$ cat src/rtl/rv32i_instr_encoder.sv
// Program-load encoder: turns decoded RV32I field records into machine words
// and writes them to instruction memory at sequential addresses from a base.
module rv32i_instr_encoder #(
  parameter int unsigned ADDR_W = 8,
  parameter int unsigned DEPTH  = 64
) (
  input  logic              clk,
  input  logic              reset,
  input  logic              start,
  input  logic [ADDR_W-1:0] base_addr,
  input  logic              in_valid,
  output logic              in_ready,
  input  logic              in_last,
  input  logic [2:0]        in_class,
  input  logic [2:0]        in_funct3,
  input  logic              in_funct7b,
  input  logic [4:0]        in_rd,
  input  logic [4:0]        in_rs1,
  input  logic [4:0]        in_rs2,
  input  logic [31:0]       in_imm,
  output logic              mem_we,
  output logic [ADDR_W-1:0] mem_addr,
  output logic [31:0]       mem_wdata,
  output logic              done,
  output logic              err,
  output logic [7:0]        err_count
);

  localparam int unsigned CNT_W = $clog2(DEPTH + 1);

  localparam logic [6:0] OP_LOAD   = 7'b0000011;
  localparam logic [6:0] OP_STORE  = 7'b0100011;
  localparam logic [6:0] OP_RTYPE  = 7'b0110011;
  localparam logic [6:0] OP_ITYPE  = 7'b0010011;
  localparam logic [6:0] OP_BRANCH = 7'b1100011;

  localparam logic [2:0] CLS_LOAD   = 3'd0;
  localparam logic [2:0] CLS_STORE  = 3'd1;
  localparam logic [2:0] CLS_RTYPE  = 3'd2;
  localparam logic [2:0] CLS_ITYPE  = 3'd3;
  localparam logic [2:0] CLS_BRANCH = 3'd4;

  typedef enum logic [1:0] {IDLE, ACCEPT, WRITE, DONE} state_t;

  state_t             state;
  logic [ADDR_W-1:0]  cur_addr;
  logic [CNT_W-1:0]   count;
  logic               last_q;

  logic [31:0]        enc_word_c;
  logic               enc_legal_c;
  logic               imm12_ok_c;
  logic               imm13_ok_c;
  logic               shamt_ok_c;
  logic               is_shift_c;
  logic               br_f3_ok_c;

  // Immediate range checks: value fits when all bits above the field match its sign bit.
  always_comb begin
    imm12_ok_c = (&in_imm[31:11]) | (~|in_imm[31:11]);
    imm13_ok_c = (&in_imm[31:12]) | (~|in_imm[31:12]);
    shamt_ok_c = ~|in_imm[31:5];
    is_shift_c = (in_funct3 == 3'b001) || (in_funct3 == 3'b101);
    br_f3_ok_c = (in_funct3 == 3'b000) || (in_funct3 == 3'b001) || (in_funct3 == 3'b100);
  end

  // Field packing per instruction class, with legality of the record.
  always_comb begin
    enc_word_c  = '0;
    enc_legal_c = 1'b0;
    case (in_class)
      CLS_LOAD: begin
        enc_word_c  = {in_imm[11:0], in_rs1, in_funct3, in_rd, OP_LOAD};
        enc_legal_c = imm12_ok_c;
      end
      CLS_STORE: begin
        enc_word_c  = {in_imm[11:5], in_rs2, in_rs1, in_funct3, in_imm[4:0], OP_STORE};
        enc_legal_c = imm12_ok_c;
      end
      CLS_RTYPE: begin
        enc_word_c  = {1'b0, in_funct7b, 5'b00000, in_rs2, in_rs1, in_funct3, in_rd, OP_RTYPE};
        enc_legal_c = 1'b1;
      end
      CLS_ITYPE: begin
        if (is_shift_c) begin
          enc_word_c  = {1'b0, in_funct7b, 5'b00000, in_imm[4:0], in_rs1, in_funct3, in_rd,
                         OP_ITYPE};
          enc_legal_c = shamt_ok_c;
        end else begin
          enc_word_c  = {in_imm[11:0], in_rs1, in_funct3, in_rd, OP_ITYPE};
          enc_legal_c = imm12_ok_c;
        end
      end
      CLS_BRANCH: begin
        enc_word_c  = {in_imm[12], in_imm[10:5], in_rs2, in_rs1, in_funct3, in_imm[4:1],
                       in_imm[11], OP_BRANCH};
        enc_legal_c = imm13_ok_c & ~in_imm[0] & br_f3_ok_c;
      end
      default: begin
        enc_word_c  = '0;
        enc_legal_c = 1'b0;
      end
    endcase
  end

  // Session FSM; all outputs are registered and pulse strobes default low each cycle.
  always_ff @(posedge clk) begin
    if (reset) begin
      state     <= IDLE;
      cur_addr  <= '0;
      count     <= '0;
      last_q    <= 1'b0;
      in_ready  <= 1'b0;
      mem_we    <= 1'b0;
      mem_addr  <= '0;
      mem_wdata <= '0;
      done      <= 1'b0;
      err       <= 1'b0;
      err_count <= '0;
    end else begin
      mem_we <= 1'b0;
      done   <= 1'b0;
      case (state)
        IDLE: begin
          if (start) begin
            cur_addr  <= {base_addr[ADDR_W-1:2], 2'b00};
            count     <= '0;
            err       <= 1'b0;
            err_count <= '0;
            in_ready  <= 1'b1;
            state     <= ACCEPT;
          end
        end
        ACCEPT: begin
          if (in_valid) begin
            if (enc_legal_c) begin
              mem_wdata <= enc_word_c;
              mem_addr  <= cur_addr;
              mem_we    <= 1'b1;
              last_q    <= in_last;
              in_ready  <= 1'b0;
              state     <= WRITE;
            end else begin
              err <= 1'b1;
              if (err_count != 8'hFF) err_count <= err_count + 8'd1;
              if (in_last) begin
                in_ready <= 1'b0;
                done     <= 1'b1;
                state    <= DONE;
              end
            end
          end
        end
        WRITE: begin
          cur_addr <= cur_addr + ADDR_W'(4);
          count    <= count + CNT_W'(1);
          if (last_q || (count == CNT_W'(DEPTH - 1))) begin
            done  <= 1'b1;
            state <= DONE;
          end else begin
            in_ready <= 1'b1;
            state    <= ACCEPT;
          end
        end
        DONE: begin
          state <= IDLE;
        end
        default: begin
          state <= IDLE;
        end
      endcase
    end
  end

endmodule

$ cat config.mk
export PLATFORM = asap7
export DESIGN_NAME = rv32i_instr_encoder
export DESIGN_NICKNAME = d
export VERILOG_FILES = /design/src/rtl/rv32i_instr_encoder.sv
export SDC_FILE = /design/constraint.sdc
export NUM_CORES = 1
export LEC_CHECK = 0
export ABC_AREA = 1
export BUFFER_PORTS_ARGS = -buffer_cell BUFx2_ASAP7_75t_R
export CORE_ASPECT_RATIO = 0.75
export CORE_MARGIN = 1.2
export CORE_UTILIZATION = 23
export CORNER = WC
export DETAILED_ROUTE_END_ITERATION = 8
export GPL_TIMING_DRIVEN = 0
export SETUP_SLACK_MARGIN = 15.0
export SLEW_MARGIN = 20
export SYNTH_ARGS = -nofsm -noshare
export SYNTH_HDL_FRONTEND = slang
export SYNTH_SLANG_ARGS = --single-unit
$ cat constraint.sdc
# times in ps, capacitances in fF
create_clock -name clk -period 1275 [get_ports clk]
set_input_delay 318.75 -clock clk [delete_from_list [all_inputs] [get_ports clk]]
set_output_delay 318.75 -clock clk [all_outputs]
set_load 5 [all_outputs]
$ cat asap7_excerpts/config.mk
# Excerpt of asap7/config.mk
# A value set with ?= is a default, which the design's own settings replace.
export DONT_USE_CELLS          = *x1p*_ASAP7* *xp*_ASAP7*
export DONT_USE_CELLS          += SDF* ICG*
export IO_PLACER_H             ?= M4
export IO_PLACER_V             ?= M5
export PLACE_DENSITY ?= 0.60
export MIN_ROUTING_LAYER       ?= M2
export MIN_CLK_ROUTING_LAYER   ?= M4
export MAX_ROUTING_LAYER       ?= M7
$ cat asap7_excerpts/tech.lef
# Excerpt of asap7/lef/asap7_tech_1x_201209.lef
LAYER M2
  TYPE ROUTING ;
  DIRECTION HORIZONTAL ;
  WIDTH 0.018 ;
  PITCH 0.045 0.036 ;
END M2
LAYER M3
  TYPE ROUTING ;
  DIRECTION VERTICAL ;
  PITCH 0.036 ;
  WIDTH 0.018 ;
END M3
LAYER M4
  TYPE ROUTING ;
  DIRECTION HORIZONTAL ;
  PITCH 0.048 ;
  WIDTH 0.024 ;
END M4
LAYER M5
  TYPE ROUTING ;
  DIRECTION VERTICAL ;
  PITCH 0.048 ;
  WIDTH 0.024 ;
END M5
LAYER M6
  TYPE ROUTING ;
  DIRECTION HORIZONTAL ;
  PITCH 0.064 ;
  WIDTH 0.032 ;
END M6
LAYER M7
  TYPE ROUTING ;
  DIRECTION VERTICAL ;
  PITCH 0.064 ;
  WIDTH 0.032 ;
  TYPE ROUTING ;
  DIRECTION VERTICAL ;
END M7
# Excerpt of asap7/lef/asap7sc7p5t_28_R_1x_220121a.lef
SITE asap7sc7p5t
  CLASS CORE ;
  SIZE 0.054 BY 0.270 ;
END asap7sc7p5t
$ cat asap7_excerpts/setRC.tcl
# Excerpt of asap7/setRC.tcl
# kohm/um and fF/um, for estimates until the routed wires are extracted.
set_layer_rc -layer M2 -resistance 4.62311E-02 -capacitance 1.84542E-01
set_layer_rc -layer M3 -resistance 3.63251E-02 -capacitance 1.53955E-01
set_layer_rc -layer M4 -resistance 2.03083E-02 -capacitance 1.89434E-01
set_layer_rc -layer M5 -resistance 1.93005E-02 -capacitance 1.71593E-01
set_layer_rc -layer M6 -resistance 1.18619E-02 -capacitance 1.76146E-01
set_layer_rc -layer M7 -resistance 1.25311E-02 -capacitance 1.47030E-01
set_wire_rc -signal -resistance 3.23151E-02 -capacitance 1.73323E-01
set_wire_rc -clock -resistance 5.13971E-02 -capacitance 1.44549E-01
$ cat asap7_excerpts/cells.lib
/* Excerpt of the cell library that the flow read, with its values unchanged. It holds, for a
   selection of cell families, the type with the most instances after synthesis of run 1. It also
   covers part of the worst setup path after synthesis of run 1. Some of that path's arcs have their
   delay table, with only the index points near the path's slews and loads. The other tables are
   samples, cut to their first index points. Units and nominal conditions, the same in each file,
   are given once. Other cells, attributes and tables are omitted. */
/* asap7/lib/NLDM/asap7sc7p5t_AO_RVT_SS_nldm_211120.lib.gz */
library (asap7sc7p5t_AO_RVT_SS_nldm_211120) {
  delay_model : table_lookup;
  capacitive_load_unit (1,ff);
  leakage_power_unit : "1pW";
  time_unit : "1ps";
  voltage_unit : "1V";
  nom_temperature : 100;
  nom_voltage : 0.63;
  operating_conditions (PVT_0P63V_100C) {
    process : 1;
    temperature : 100;
    voltage : 0.63;
  }
  lu_table_template (delay_template_7x7_x1) {
    variable_1 : input_net_transition;
    variable_2 : total_output_net_capacitance;
  }
  cell (AOI21x1_ASAP7_75t_R) {
    area : 0.11664;
    pin (Y) {
      direction : output;
      function : "(!A1 * !B) + (!A2 * !B)";
      timing () {
        related_pin : "A2";
        timing_sense : negative_unate;
        timing_type : combinational;
        cell_fall (delay_template_7x7_x1) {
          index_1 ("10, 20, 40");
          index_2 ("2.88, 5.76, 11.52");
          values ( \
            "21.7282, 34.3128, 59.4333", \
            "24.4116, 37.0325, 62.1217", \
            "29.6529, 42.3561, 67.3066" \
          );
        }
      }
    }
    pin (A1) {
      direction : input;
      capacitance : 1.02945;
    }
    pin (A2) {
      direction : input;
      capacitance : 0.885352;
    }
    pin (B) {
      direction : input;
      capacitance : 1.06635;
    }
  }
}
/* asap7/lib/NLDM/asap7sc7p5t_INVBUF_RVT_SS_nldm_220122.lib.gz */
library (asap7sc7p5t_INVBUF_RVT_SS_nldm_211120) {
  lu_table_template (delay_template_7x7_x1) {
    variable_1 : input_net_transition;
    variable_2 : total_output_net_capacitance;
  }
  cell (BUFx12f_ASAP7_75t_R) {
    area : 0.26244;
    pin (Y) {
      direction : output;
      function : "A";
      timing () {
        related_pin : "A";
        timing_sense : positive_unate;
        timing_type : combinational;
        cell_rise (delay_template_7x7_x1) {
          index_1 ("40, 80");
          index_2 ("5.76, 11.52, 23.04");
          values ( \
            "32.95, 36.8993, 43.8158", \
            "42.113, 46.1799, 53.2984" \
          );
        }
      }
    }
    pin (A) {
      direction : input;
      capacitance : 2.17579;
    }
  }
  cell (INVx1_ASAP7_75t_R) {
    area : 0.04374;
    leakage_power () {
      value : 707.158;
    }
    pin (Y) {
      direction : output;
      function : "!A";
    }
    pin (A) {
      direction : input;
      capacitance : 0.578766;
    }
  }
  cell (INVx5_ASAP7_75t_R) {
    area : 0.10206;
    pin (Y) {
      direction : output;
      function : "!A";
      timing () {
        related_pin : "A";
        timing_sense : negative_unate;
        timing_type : combinational;
        cell_rise (delay_template_7x7_x1) {
          index_1 ("40, 80");
          index_2 ("11.52, 23.04");
          values ( \
            "32.7771, 47.6376", \
            "44.2359, 62.6353" \
          );
        }
      }
    }
    pin (A) {
      direction : input;
      capacitance : 2.69779;
    }
  }
}
/* asap7/lib/NLDM/asap7sc7p5t_SIMPLE_RVT_SS_nldm_211120.lib.gz */
library (asap7sc7p5t_SIMPLE_RVT_SS_nldm_211120) {
  lu_table_template (delay_template_7x7_x1) {
    variable_1 : input_net_transition;
    variable_2 : total_output_net_capacitance;
  }
  power_lut_template (power_template_7x7_x1) {
    variable_1 : input_transition_time;
    variable_2 : total_output_net_capacitance;
  }
  cell (NAND2x1_ASAP7_75t_R) {
    area : 0.08748;
    leakage_power () {
      value : 1019.9;
    }
    pin (Y) {
      direction : output;
      function : "(!A) + (!B)";
      timing () {
        related_pin : "B";
        timing_sense : negative_unate;
        timing_type : combinational;
        cell_rise (delay_template_7x7_x1) {
          index_1 ("10, 20, 40");
          index_2 ("0.72, 1.44");
          values ( \
            "13.9611, 18.9133", \
            "17.548, 22.3197", \
            "23.1055, 29.3877" \
          );
        }
      }
      internal_power () {
        related_pin : "B";
        rise_power (power_template_7x7_x1) {
          index_1 ("5, 10, 20");
          index_2 ("0.72, 1.44");
          values ( \
            "0.154834, 0.159677", \
            "0.148475, 0.154539", \
            "0.143537, 0.146808" \
          );
        }
      }
    }
    pin (A) {
      direction : input;
      capacitance : 0.924899;
    }
    pin (B) {
      direction : input;
      capacitance : 0.924444;
    }
  }
  cell (NOR2x1_ASAP7_75t_R) {
    area : 0.08748;
    leakage_power () {
      value : 1352.53;
    }
    pin (Y) {
      direction : output;
      function : "(!A * !B)";
    }
    pin (A) {
      direction : input;
      capacitance : 0.940205;
    }
    pin (B) {
      direction : input;
      capacitance : 0.955654;
    }
  }
  cell (NOR2x2_ASAP7_75t_R) {
    area : 0.1458;
    pin (Y) {
      direction : output;
      function : "(!A * !B)";
      timing () {
        related_pin : "B";
        timing_sense : negative_unate;
        timing_type : combinational;
        cell_fall (delay_template_7x7_x1) {
          index_1 ("40, 80, 160");
          index_2 ("2.88, 5.76, 11.52");
          values ( \
            "25.9905, 34.0992, 48.1849", \
            "35.3628, 46.5631, 63.4651", \
            "48.7032, 64.3616, 87.7314" \
          );
        }
      }
    }
    pin (A) {
      direction : input;
      capacitance : 1.81013;
    }
    pin (B) {
      direction : input;
      capacitance : 1.92722;
    }
  }
}
**The excerpt's cells in the synthesized netlist of run 1**

Cells by type:

| library cell | number | area of all instances (um^2) |
|---|---|---|
| INVx1 | 92 | 4.024 |
| NAND2x1 | 81 | 7.086 |
| NOR2x1 | 80 | 6.998 |
| AOI21x1 | 28 | 3.266 |
| NOR2x2 | 10 | 1.458 |
| BUFx12f | 5 | 1.312 |
| INVx5 | 1 | 0.102 |
| other types (28) | 240 | 37.777 |
| all cells | 537 | 62.023 |

**Cell delays on the worst setup path before layout of run 1**

Ideal clock, no wire load.

- Path type: input-to-reg
- Arrival at the input port: 318.8 ps

Arc by arc:

| library cell | arc | edges | input transition (ps) | fanout | output load (fF) | arc delay (ps) |
|---|---|---|---|---|---|---|
| NAND2x1 | A -> Y | fall -> rise | 0.0 | 2 | 1.83 | 20.7 |
| NOR2x1 | A -> Y | rise -> fall | 36.4 | 1 | 0.89 | 23.6 |
| NAND2x1 | A -> Y | fall -> rise | 22.5 | 2 | 2.19 | 31.0 |
| NOR2x1 | B -> Y | rise -> fall | 42.7 | 1 | 0.92 | 22.6 |
| NAND2x1 | B -> Y | fall -> rise | 23.5 | 1 | 0.89 | 19.7 |
| AOI21x1 | A2 -> Y | rise -> fall | 24.4 | 3 | 4.65 | 33.3 |
| NOR3x2 | B -> Y | fall -> rise | 53.2 | 3 | 3.71 | 35.1 |
| NOR2x2 | B -> Y | rise -> fall | 44.6 | 3 | 5.46 | 34.6 |
| INVx5 | A -> Y | fall -> rise | 42.4 | 10 | 12.00 | 34.1 |
| BUFx12f | A -> Y | rise -> rise | 43.5 | 10 | 9.37 | 36.2 |
| NOR2x1 | B -> Y | rise -> fall | 19.3 | 1 | 1.81 | 20.8 |
| NOR2x2 | A -> Y | fall -> rise | 27.4 | 1 | 0.52 | 16.4 |

- Data arrival time: 646.9 ps
- Data required time: 1,245.0 ps
- Path slack: 598.1 ps

==> metrics.csv, run 1 <==
stage,metric,value,unit
critical_path,critPathMaxFanout,10,
critical_path,path_buf_inv,3,
placement,dp_hpwl,1220,um
status,status,completed,
floorplan,die_h,16.6,um
yosys,ys_types,35,
cts,max-clock-path-buffers,2,
drt,drtIter0Drc,58,
drt,ant_nets,0,
yosys,synth_area_per_cell,0.115,sq um
critical_path,cp_slowest_cell,BUFx12f,
critical_path,reg2reg_from,state[0],
drt,m3_length,547,um
cts,root_buffer,BUFx4,
critical_path,critical_path_arrival,713,ps
yosys,synth_area_leaders,"DFFHQNx1, NAND2x1, NOR2x1",
critical_path,reg2reg_depth,9,
cts,cts_max_level,3,
yosys,netlist_area,62.0,sq um
cts,tritoncts,built,
floorplan,die_area,355,sq um
timing,fmax,1550,MHz
timing,rsz0062_at_grt,false,
floorplan,start_util,23.4,%
critical_path,cp_cell_sequence,BUFx2 -> NAND2x1 -> NOR2x1 -> NAND2x1 -> NOR2x1 -> NAND2x1 -> AOI21x1 -> NOR3x2 -> NOR2x2 -> INVx5 -> BUFx12f -> NAND2x1 -> AOI21x1,
critical_path,cp_num_cells,13,
floorplan,coreArea,265,sq um
drt,route.m4.wl,172,um
cts,cts_setup_buffers,0,
global_route,grt_first_pass_wirelength,2220,um
timing,slew_headroom,60.7,%
floorplan,placementRows,52,
yosys,synthArstFlopShare,0,%
timing,final-setup-viol-count,0,
hold_path,worstHoldStart,err_count[7],
critical_path,rrSetupSlack,771,ps
drt,drt-m2-wl,647,um
yosys,yosysSeqAreaShare,29.6,%
pwr,ir_worst_vdd,427,uV
drt,drc,0,
yosys,ys_ff_latch,63,
cts,clkSinkCount,63,
yosys,synthCells,537,
timing,worst_slew_pin_slew,126,ps
yosys,yosys.area.top_type,DFFHQNx1,
cts,post_cts_resize_count,0,
drt,vias_per_cell,5.92,
timing,slew_violations,0,
critical_path,setup.worst_path.start,in_imm[12],
hold_path,worst_hold_path_type,reg -> reg,
final_layout,antenna_cells,0,
drt,totalWireLength,1460,um
floorplan,die_width,21.4,um
drt,first_pass_iters,4,
final_layout,final_cell_count_no_fill,772,
cts,clock_latency,95,ps
global_route,grt_max_degree,14,
critical_path,endpoint,mem_wdata[12],
final_layout,layout-drive-gt1-share,31.4,%
floorplan,io_pins,119,
global_route,grt_pass1_vias,4328,
yosys,synth_top_flop_cell,DFFHQNx1,
yosys,yosysTopAreaCellShare,29.6,%
drt,vias,4567,
pwr,powerDensity,1520,mW/mm^2
yosys,ys_warn_count,1,
final_layout,nNetsFinal,730,
placement,gp_congestion,0.535,
cts,cts_buffers,9,
timing,skew,6.53,ps
cts,holdBufCountCts,0,
cts,path_clk_slew,37,ps
placement,placement.io_buffers,112,
critical_path,endpoint_kind,flop,
drt,wl_per_cell,1.89,um
yosys,netlist_top_cells_count,"INVx1, NAND2x1, NOR2x1",
critical_path,slowest_delay,39,ps
final_layout,areaGrowthSynthToFinish,21.4,%
yosys,synth_most_common_cell,INVx1,
job,drv_cap,0,
final_layout,final_core_util,28.4,%
placement,dp.cells,756,
global_route,grt_util_all_layers,5.06,%
critical_path,r2r_end,cur_addr[6],
critical_path,critical_path_class,in -> reg,
critical_path,crit_top_cell,NAND2x1,
final_layout,fill_cells,1272,
global_route,grt_overflow,0,
critical_path,required,1344,ps
critical_path,critical-path-top-delay-family,simple AND/OR/NAND/NOR gates,
pwr,leakage,957,nW
timing,fin_tns_setup,0,ps
timing,fin_crit,644,ps
critical_path,start_kind,input pin,
timing,hold_violations,0,
timing,post-route-period-util,50.5,%
==> state kept, by name (all words and copies together) (netlist names) <==
signal and count:
err 1, mem_wdata 29, err_count 8, in_ready 1, state 2, mem_we 1, count 7, mem_addr 6
cur_addr 6, done 1, last_q 1
==> worst min path at each step <==
stage / to / slack (ps) / depth (start not counted)
floorplan: err / 76 / 1
global placement: err_count[7] / 78 / 1
detailed placement: err_count[7] / 79 / 1
CTS: err_count[7] / 79 / 1
global route: err / 84 / 1
finish: err_count[7] / 78 / 1
==> area by class of cell <==
class | count | area [sq um] | share of cell area, %
Multi-Input combinational cell | 346 | 36.0 | 47.9
Sequential cell | 63 | 18.4 | 24.4
Timing Repair Buffer | 112 | 8.16 | 10.8
Inverter | 100 | 4.56 | 6.06
Tap cell | 104 | 3.03 | 4.03
Buffer | 27 | 3.00 | 3.99
Clock buffer | 10 | 1.12 | 1.49
Clock inverter | 6 | 0.846 | 1.12
Tie cell | 4 | 0.175 | 0.232
==> stage by stage <==
step	area [sq um]	total power [mW]	hold WS [ps]	worst slack (ps)
floorplan	62.2	0.0738	76.2	598
global placement	73.4	0.0813	78.3	526
detailed placement	73.4	0.0814	79.2	526
CTS	75.3	0.116	79.1	632
global route	75.3	0.119	83.9	614
finish	75.3	0.114	78.3	631
==> metal layers <==
layer  up-vias  share of wire, %  track usage [%]
M5           0               6.2             2.17
M4          69                12             3.10
M2        2340                44             12.2
M7           -                 0                0
M1        1924                 -                -
M3         234                38             7.71
M6           0                 0                0
==> cell families after synthesis <==
family	synth area share, %
simple gates	36.0
buf+inv	12.2
compound gates	21.8
flops	29.6
xor+xnor	0.259
other cells	0.0705
==> power breakdown <==
part           leakage, nW  internal [mW]  switching (mW)
Combinational          765         0.0107          0.0176
Clock                 29.9         0.0151          0.0202
Sequential             162         0.0487         0.00128
Total                  957         0.0745          0.0391
==> cells in the final DEF, fill, tap and decap left out, drive strengths merged <==
cell / n
AND2: 16
AND3: 18
AND4: 1
AO21: 10
AO22: 11
AO32: 4
AOI21: 28
AOI211: 2
AOI22: 1
AOI221: 1
BUF: 149
CKINVDC: 1
DFFHQN: 63
INV: 105
NAND2: 82
NAND3: 15
NOR2: 90
NOR3: 5
OA21: 9
OA211: 8
OAI21: 41
OAI22: 1
OR3: 2
TIELO: 4
XOR2: 1
(Power assumes the default switching activity.)
==> inputs of run 2 (changes only) <==
--- a/config.mk
+++ b/config.mk
@@ -5,7 +5,7 @@
 export SDC_FILE = /design/constraint.sdc
 export NUM_CORES = 1
 export LEC_CHECK = 0
-export ABC_AREA = 1
+export ABC_AREA = 0
 export BUFFER_PORTS_ARGS = -buffer_cell BUFx2_ASAP7_75t_R
 export CORE_ASPECT_RATIO = 0.75
 export CORE_MARGIN = 1.2
==> constraint.sdc (replaced) <==
# times in ps, capacitances in fF
create_clock -name clk -period 595 [get_ports clk]
set_input_delay 148.75 -clock clk [delete_from_list [all_inputs] [get_ports clk]]
set_output_delay 148.75 -clock clk [all_outputs]
set_load 5 [all_outputs]
==> metrics.csv, run 2 <==
stage,metric,value,unit,change
status,status,completed,,
timing,slew_violations,0,,unchanged
global_route,grt_overflow,0,,unchanged
global_route,grt_max_degree,11,,-3
final_layout,layout.cells.most_common,BUFx2,,
drt,vias_per_cell,6.70,,+13%
floorplan,placementRows,49,,-5.8%
timing,slew_headroom,64.0,%,+3.3 points
cts,cts_setup_buffers,0,,unchanged
critical_path,critical_path_class,reg -> reg,,
pwr,leakage,913,nW,-4.5%
drt,drtIter0Drc,124,,+110%
timing,fmax,1990,MHz,
yosys,ys_ff_latch,63,,unchanged
critical_path,cp_slowest_cell,DFFHQNx1,,
placement,dp_hpwl,1220,um,-0.56%
yosys,synth_fa_ha_area_share,0,%,unchanged
job,drv_cap,0,,unchanged
final_layout,nNetsFinal,658,,-9.9%
yosys,synth_most_common_cell,INVx1,,
floorplan,die_width,20.5,um,-4.3%
pwr,ir_worst_vdd,903,uV,+110%
yosys,yosys.area.top_type,DFFHQNx1,,
final_layout,areaGrowthSynthToFinish,22.9,%,
critical_path,cp_cell_sequence,BUFx2 -> INVx2 -> NAND2x1 -> OR3x1 -> OR2x2 -> OR3x1 -> OA21x2 -> OA211x2 -> BUFx2,,
timing,hold_violations,0,,unchanged
placement,dp.cells,678,,-10%
hold_path,worst_hold_path_type,reg -> reg,,
timing,rsz0062_at_grt,false,,
yosys,netlist_top_cells_count,"INVx1, DFFHQNx1, AO21x1",,
critical_path,start_kind,flop,,
drt,first_pass_iters,4,,unchanged
timing,postLayoutSetupSlackWorst,92.2,ps,-539 ps
yosys,synth-simple-area-share,25.0,%,-11 points
drt,vias,4648,,+1.8%
cts,cts_buffers,9,,unchanged
final_layout,multi_input_area,30.2,sq um,-16%
timing,worst_slew_pin_slew,115,ps,-10.6 ps
yosys,synth_compound_area_share,27.8,%,+6.0 points
critical_path,critical_path_arrival,591,ps,-122 ps
yosys,synth_area_per_cell,0.121,sq um,+4.5%
final_layout,final_cell_count_no_fill,694,,-10%
cts,cts_max_level,3,,unchanged
yosys,ys_warn_count,1,,unchanged
yosys,synth_top_flop_cell,DFFHQNx1,,
critical_path,endpoint_kind,flop,,
drt,totalWireLength,1520,um,+3.9%
global_route,grt_pass1_vias,4313,,-0.35%
cts,holdBufCountCts,0,,unchanged
yosys,synthArstFlopShare,0,%,unchanged
floorplan,coreArea,238,sq um,-10%
yosys,yosysTopAreaCellShare,32.7,%,+3.1 points
floorplan,start_util,23.6,%,+0.26 points
final_layout,top_register,mem_wdata,,
global_route,grt_first_pass_wirelength,2300,um,+3.6%
placement,gp_congestion,0.532,,-0.62%
placement,placement.io_buffers,111,,-0.89%
timing,post-route-period-util,84.5,%,
final_layout,layout-drive-gt1-share,40.3,%,+8.8 points
timing,fin_crit,503,ps,
final_layout,final_cell_mix,"BUFx2, INVx1, DFFHQNx1",,
timing,final-setup-viol-count,0,,unchanged
yosys,ys_types,36,,+2.9%
drt,ant_nets,0,,unchanged
cts,max-clock-path-buffers,2,,unchanged
final_layout,top_regs,"mem_wdata x29, err_count x8, count x7",,
final_layout,regArea,18.4,sq um,unchanged
floorplan,io_pins,119,,unchanged
drt,wl_per_cell,2.18,um,+16%
floorplan,die_area,326,sq um,-8.2%
critical_path,required,683,ps,-661 ps
placement,dp_slack,3.70,ps,-522 ps
final_layout,antenna_cells,0,,unchanged
cts,path_clk_slew,31,ps,-5 ps
cts,root_buffer,BUFx4,,
critical_path,slowest_delay,76,ps,+37 ps
pwr,powerDensity,3300,mW/mm^2,+120%
yosys,netlist_area,56.2,sq um,-9.4%
yosys,synthCells,466,,-13%
final_layout,fill_cells,1118,,-12%
yosys,yosysSeqAreaShare,32.7,%,+3.1 points
cts,clkSinkCount,63,,unchanged
cts,clock_latency,90,ps,-4 ps
yosys,synth_comb_area_leader,compound AO/OA/AOI/OAI gates,,
critical_path,critPathMaxFanout,9,,-1
floorplan,die_h,15.9,um,-4.1%
timing,fin_tns_setup,0,ps,unchanged
cts,tritoncts,built,,
timing,skew,4.97,ps,-1.57 ps
cts,post_cts_resize_count,0,,unchanged
yosys,synth_area_leaders,"DFFHQNx1, AO21x1, INVx1",,
global_route,grt_util_all_layers,5.69,%,+0.64 points
yosys,synth_xor_area_share,0.856,%,+0.60 points
final_layout,largest_reg_flops,29,,unchanged
drt,drc,0,,unchanged
-- run 2: cell count changes in the layout (fill, tap and decap cells not counted), sizes merged, moves of 16 or more --
cell   change
AOI21     -17
NOR2      -70
OAI21     -36
NAND2     -72
AO21      +29
BUF       +27
INV       -31
OR3       +18
AND4      +16
-- run 2: per-layer routing --
metal	wire length, um	up-vias	GRT usage (%)
M3	582	276	8.98
M1	-	1860	-
M2	690	2431	14.2
M4	167	81	2.98
M6	0	0	0
M5	75	0	1.94
M7	0	-	0
-- run 2: report_power, final --
part / internal [mW] / total [mW] / switching [mW]
clock network: 0.0391 / 0.0750 / 0.0358
registers: 0.103 / 0.105 / 0.00172
logic: 0.0203 / 0.0485 / 0.0275
-- run 2: cell type report --
cell class	count	area share, %
repair buffers	111	11.7
well taps	98	4.14
flip-flops and latches	63	26.6
multi-input cells	279	43.7
plain buffers	50	6.23
tie cells	4	0.253
clock buffers	15	2.47
inverters	73	4.83
clock inverters	1	0.106
-- run 2: through the flow --
step | cell area, sq um | utilization (%) | hold slack, ps | total power [mW]
after global routing | 69.1 | 29.0 | 84.8 | 0.235
final | 69.1 | 29.0 | 78.8 | 0.228
after floorplan | 56.4 | - | 76.0 | 0.143
after CTS | 69.1 | 29.0 | 80.2 | 0.229
after global placement | 67.3 | 28.3 | 79.1 | 0.157
after detailed placement | 67.3 | 28.3 | 79.8 | 0.157
-- run 2: path summary, 6_finish.rpt --
check	from	to	slack, ps	cells after the start
setup / recovery	state[1]	cur_addr[6]	92	9
hold / removal	err	err	79	1
setup reg to reg	state[1]	cur_addr[6]	92	9
hold reg to reg	err	err	79	1
-- run 2: critical path, delay by kind of cell, from the launching register on --
family	cells	cell delay, ps
and+or+nand+nor	4	216
buffers and inverters	3	124
AOI/OAI and AO/OA	2	80
DFF	1	76
-- run 2: kinds of logic (layout without fill, tap and decap cells) --
kind of cell	Yosys count	count (layout)
DFF	63	63
and+or+nand+nor	144	144
buffers and inverters	123	250
AOI/OAI and AO/OA	132	132
other	1	4
xor gates and xnor gates	3	3
==> inputs of run 3 (changes only) <==
==> constraint.sdc (replaced) <==
# times in ps, capacitances in fF
create_clock -name clk -period 503 [get_ports clk]
set_input_delay 125.75 -clock clk [delete_from_list [all_inputs] [get_ports clk]]
set_output_delay 125.75 -clock clk [all_outputs]
set_load 5 [all_outputs]
==> metrics.csv, run 3 (synthesized netlist as in run 2, its figures left out) <==
stage,metric,value,unit,change
pwr,cellInternalPower,0.188,mW,+16%
global_route,grt_first_pass_wirelength,2320,um,+1.0%
critical_path,critical-path-top-delay-family,buffers and inverters,,
final_layout,antenna_cells,0,,unchanged
final_layout,final_cell_mix,"BUFx2, INVx1, DFFHQNx1",,
floorplan,start_util,23.6,%,unchanged
critical_path,slowest_delay,61,ps,-16 ps
floorplan,die_area,326,sq um,unchanged
floorplan,die_h,15.9,um,unchanged
drt,wl_per_cell,2.23,um,+2.4%
cts,cts_buffers,9,,unchanged
global_route,grt_max_degree,11,,unchanged
hold_path,worst_hold_path_type,reg -> reg,,
cts,clkSinkCount,63,,unchanged
drt,ant_nets,0,,unchanged
cts,tritoncts,built,,
pwr,ir_worst_vdd,955,uV,+5.7%
final_layout,layout.cells.most_common,BUFx2,,
global_route,grt_pass1_vias,4270,,-1.0%
pwr,leakage,929,nW,+1.7%
final_layout,largest_reg_flops,29,,unchanged
critical_path,critical_path_arrival,545,ps,-45 ps
cts,cts_max_level,3,,unchanged
pwr,power_frac_clock,31.6,%,-1.3 points
final_layout,layout-drive-gt1-share,40.4,%,+0.17 points
drt,first_pass_iters,2,,-2
cts,holdBufCountCts,0,,unchanged
timing,fmax,2100,MHz,
critical_path,start_kind,input pin,,
pwr,powerDensity,3830,mW/mm^2,+16%
pwr,p_comb_share,21.8,%,+0.5 points
final_layout,areaGrowthSynthToFinish,23.5,%,
timing,rsz0062_at_grt,false,,
timing,skew,5.69,ps,+0.725 ps
final_layout,nNetsFinal,658,,unchanged
critical_path,required,572,ps,-110 ps
critical_path,endpoint_kind,flop,,
timing,slew_violations,0,,unchanged
floorplan,placementRows,49,,unchanged
drt,drtIter0Drc,118,,-4.8%
timing,post-route-period-util,94.6,%,
final_layout,top_regs,"mem_wdata x29, err_count x8, count x7",,
pwr,seqPwrFrac,46.5,%,+0.6 points
drt,vias_per_cell,6.78,,+1.3%
placement,dpl-instance-area,67.7,sq um,+0.58%
timing,fin_tns_setup,0,ps,unchanged
final_layout,multi_input_area,30.2,sq um,+0.19%
final_layout,fill_cells,1127,,+0.81%
placement,gp_congestion,0.532,,about the same
global_route,grt_util_all_layers,5.79,%,+0.095 points
timing,hold_violations,0,,unchanged
final_layout,top_register,mem_wdata,,
pwr,p_sw_share,29.2,%,+0.66 points
timing,worst_slew_pin_slew,112,ps,-3.44 ps
placement,placement.io_buffers,111,,unchanged
cts,root_buffer,BUFx4,,
final_layout,postLayoutCellArea,69.4,sq um,+0.51%
critical_path,critical_path_class,in -> reg,,
placement,dp_hpwl,1230,um,+1.1%
final_layout,regArea,18.4,sq um,unchanged
critical_path,path_buf_inv,6,,+3
status,status,completed,,
timing,slew_headroom,65.1,%,+1.1 points
timing,fin_crit,476,ps,
critical_path,cp_slowest_cell,OA211x2,,
timing,final-setup-viol-count,0,,unchanged
floorplan,coreArea,238,sq um,unchanged
critical_path,cp_cell_sequence,BUFx2 -> INVx2 -> BUFx3 -> OA211x2 -> AO22x1 -> AO21x1 -> BUFx6f -> NAND2x2 -> BUFx6f -> OA211x2 -> BUFx3,,
floorplan,die_width,20.5,um,unchanged
critical_path,critPathMaxFanout,10,,+1
cts,max-clock-path-buffers,2,,unchanged
global_route,grt_overflow,0,,unchanged
cts,cts_setup_buffers,0,,unchanged
cts,path_clk_slew,30,ps,about the same
pwr,switching_power,0.0776,mW,+19%
drt,totalWireLength,1550,um,+2.4%
job,drv_cap,0,,unchanged
drt,drc,0,,unchanged
drt,vias,4708,,+1.3%
cts,clock_latency,91,ps,about the same
floorplan,io_pins,119,,unchanged
[run 3: worst paths after layout]
| check | from | cells after the start | slack [ps] | to |
|---|---|---|---|---|
| min reg2reg | err | 1 | 79 | err |
| max reg2reg | state[1] | 9 | 31 | cur_addr[6] |
| max | in_class[2] | 11 | 27 | last_q |
| min | err | 1 | 79 | err |
[run 3: area by class of cell]
| type | count | area share [%] |
|---|---|---|
| tie cells | 4 | 0.252 |
| clock inverters | 2 | 0.210 |
| flip-flops and latches | 63 | 26.5 |
| well taps | 98 | 4.12 |
| multi-input cells | 279 | 43.5 |
| repair buffers | 111 | 11.7 |
| clock buffers | 14 | 2.16 |
| plain buffers | 50 | 6.70 |
| inverters | 73 | 4.91 |
[run 3: through the flow]
stage          power [mW]  setup WS, ps  hold WS, ps  instances  utilization [%]
6_report            0.266          27.2         78.9        694             29.2
5_1_grt             0.274          16.8         71.6        694             29.2
4_1_cts             0.268          18.4         76.8        694             29.2
3_5_place_dp        0.186         -68.3         79.6        678             28.5
3_3_place_gp        0.186         -67.9         79.0        678             28.5
2_1_floorplan       0.169         -4.21         76.0        469                -
[run 3: power by group through the flow]
stage	sequential [mW]	combinational (mW)	clock, mW
final	0.124	0.0581	0.0842
after global routing	0.124	0.0612	0.0892
after CTS	0.124	0.0582	0.0856
after detailed placement	0.128	0.0581	0
after global placement	0.128	0.0580	0
after floorplan	0.128	0.0414	0
[run 3: repair_timing]
action	CTS	global route
pin swaps	0	0
hold endpoints to repair	0	0
endpoints found under the setup margin	1	1
resized for setup	1	2
[run 3: metal layers]
layer	routed length, um	track usage (%)	vias to the layer above
M7	0	0	-
M6	0	0	0
M5	78	2.02	0
M4	156	2.80	71
M3	622	9.46	279
M2	694	14.3	2498
M1	-	-	1860
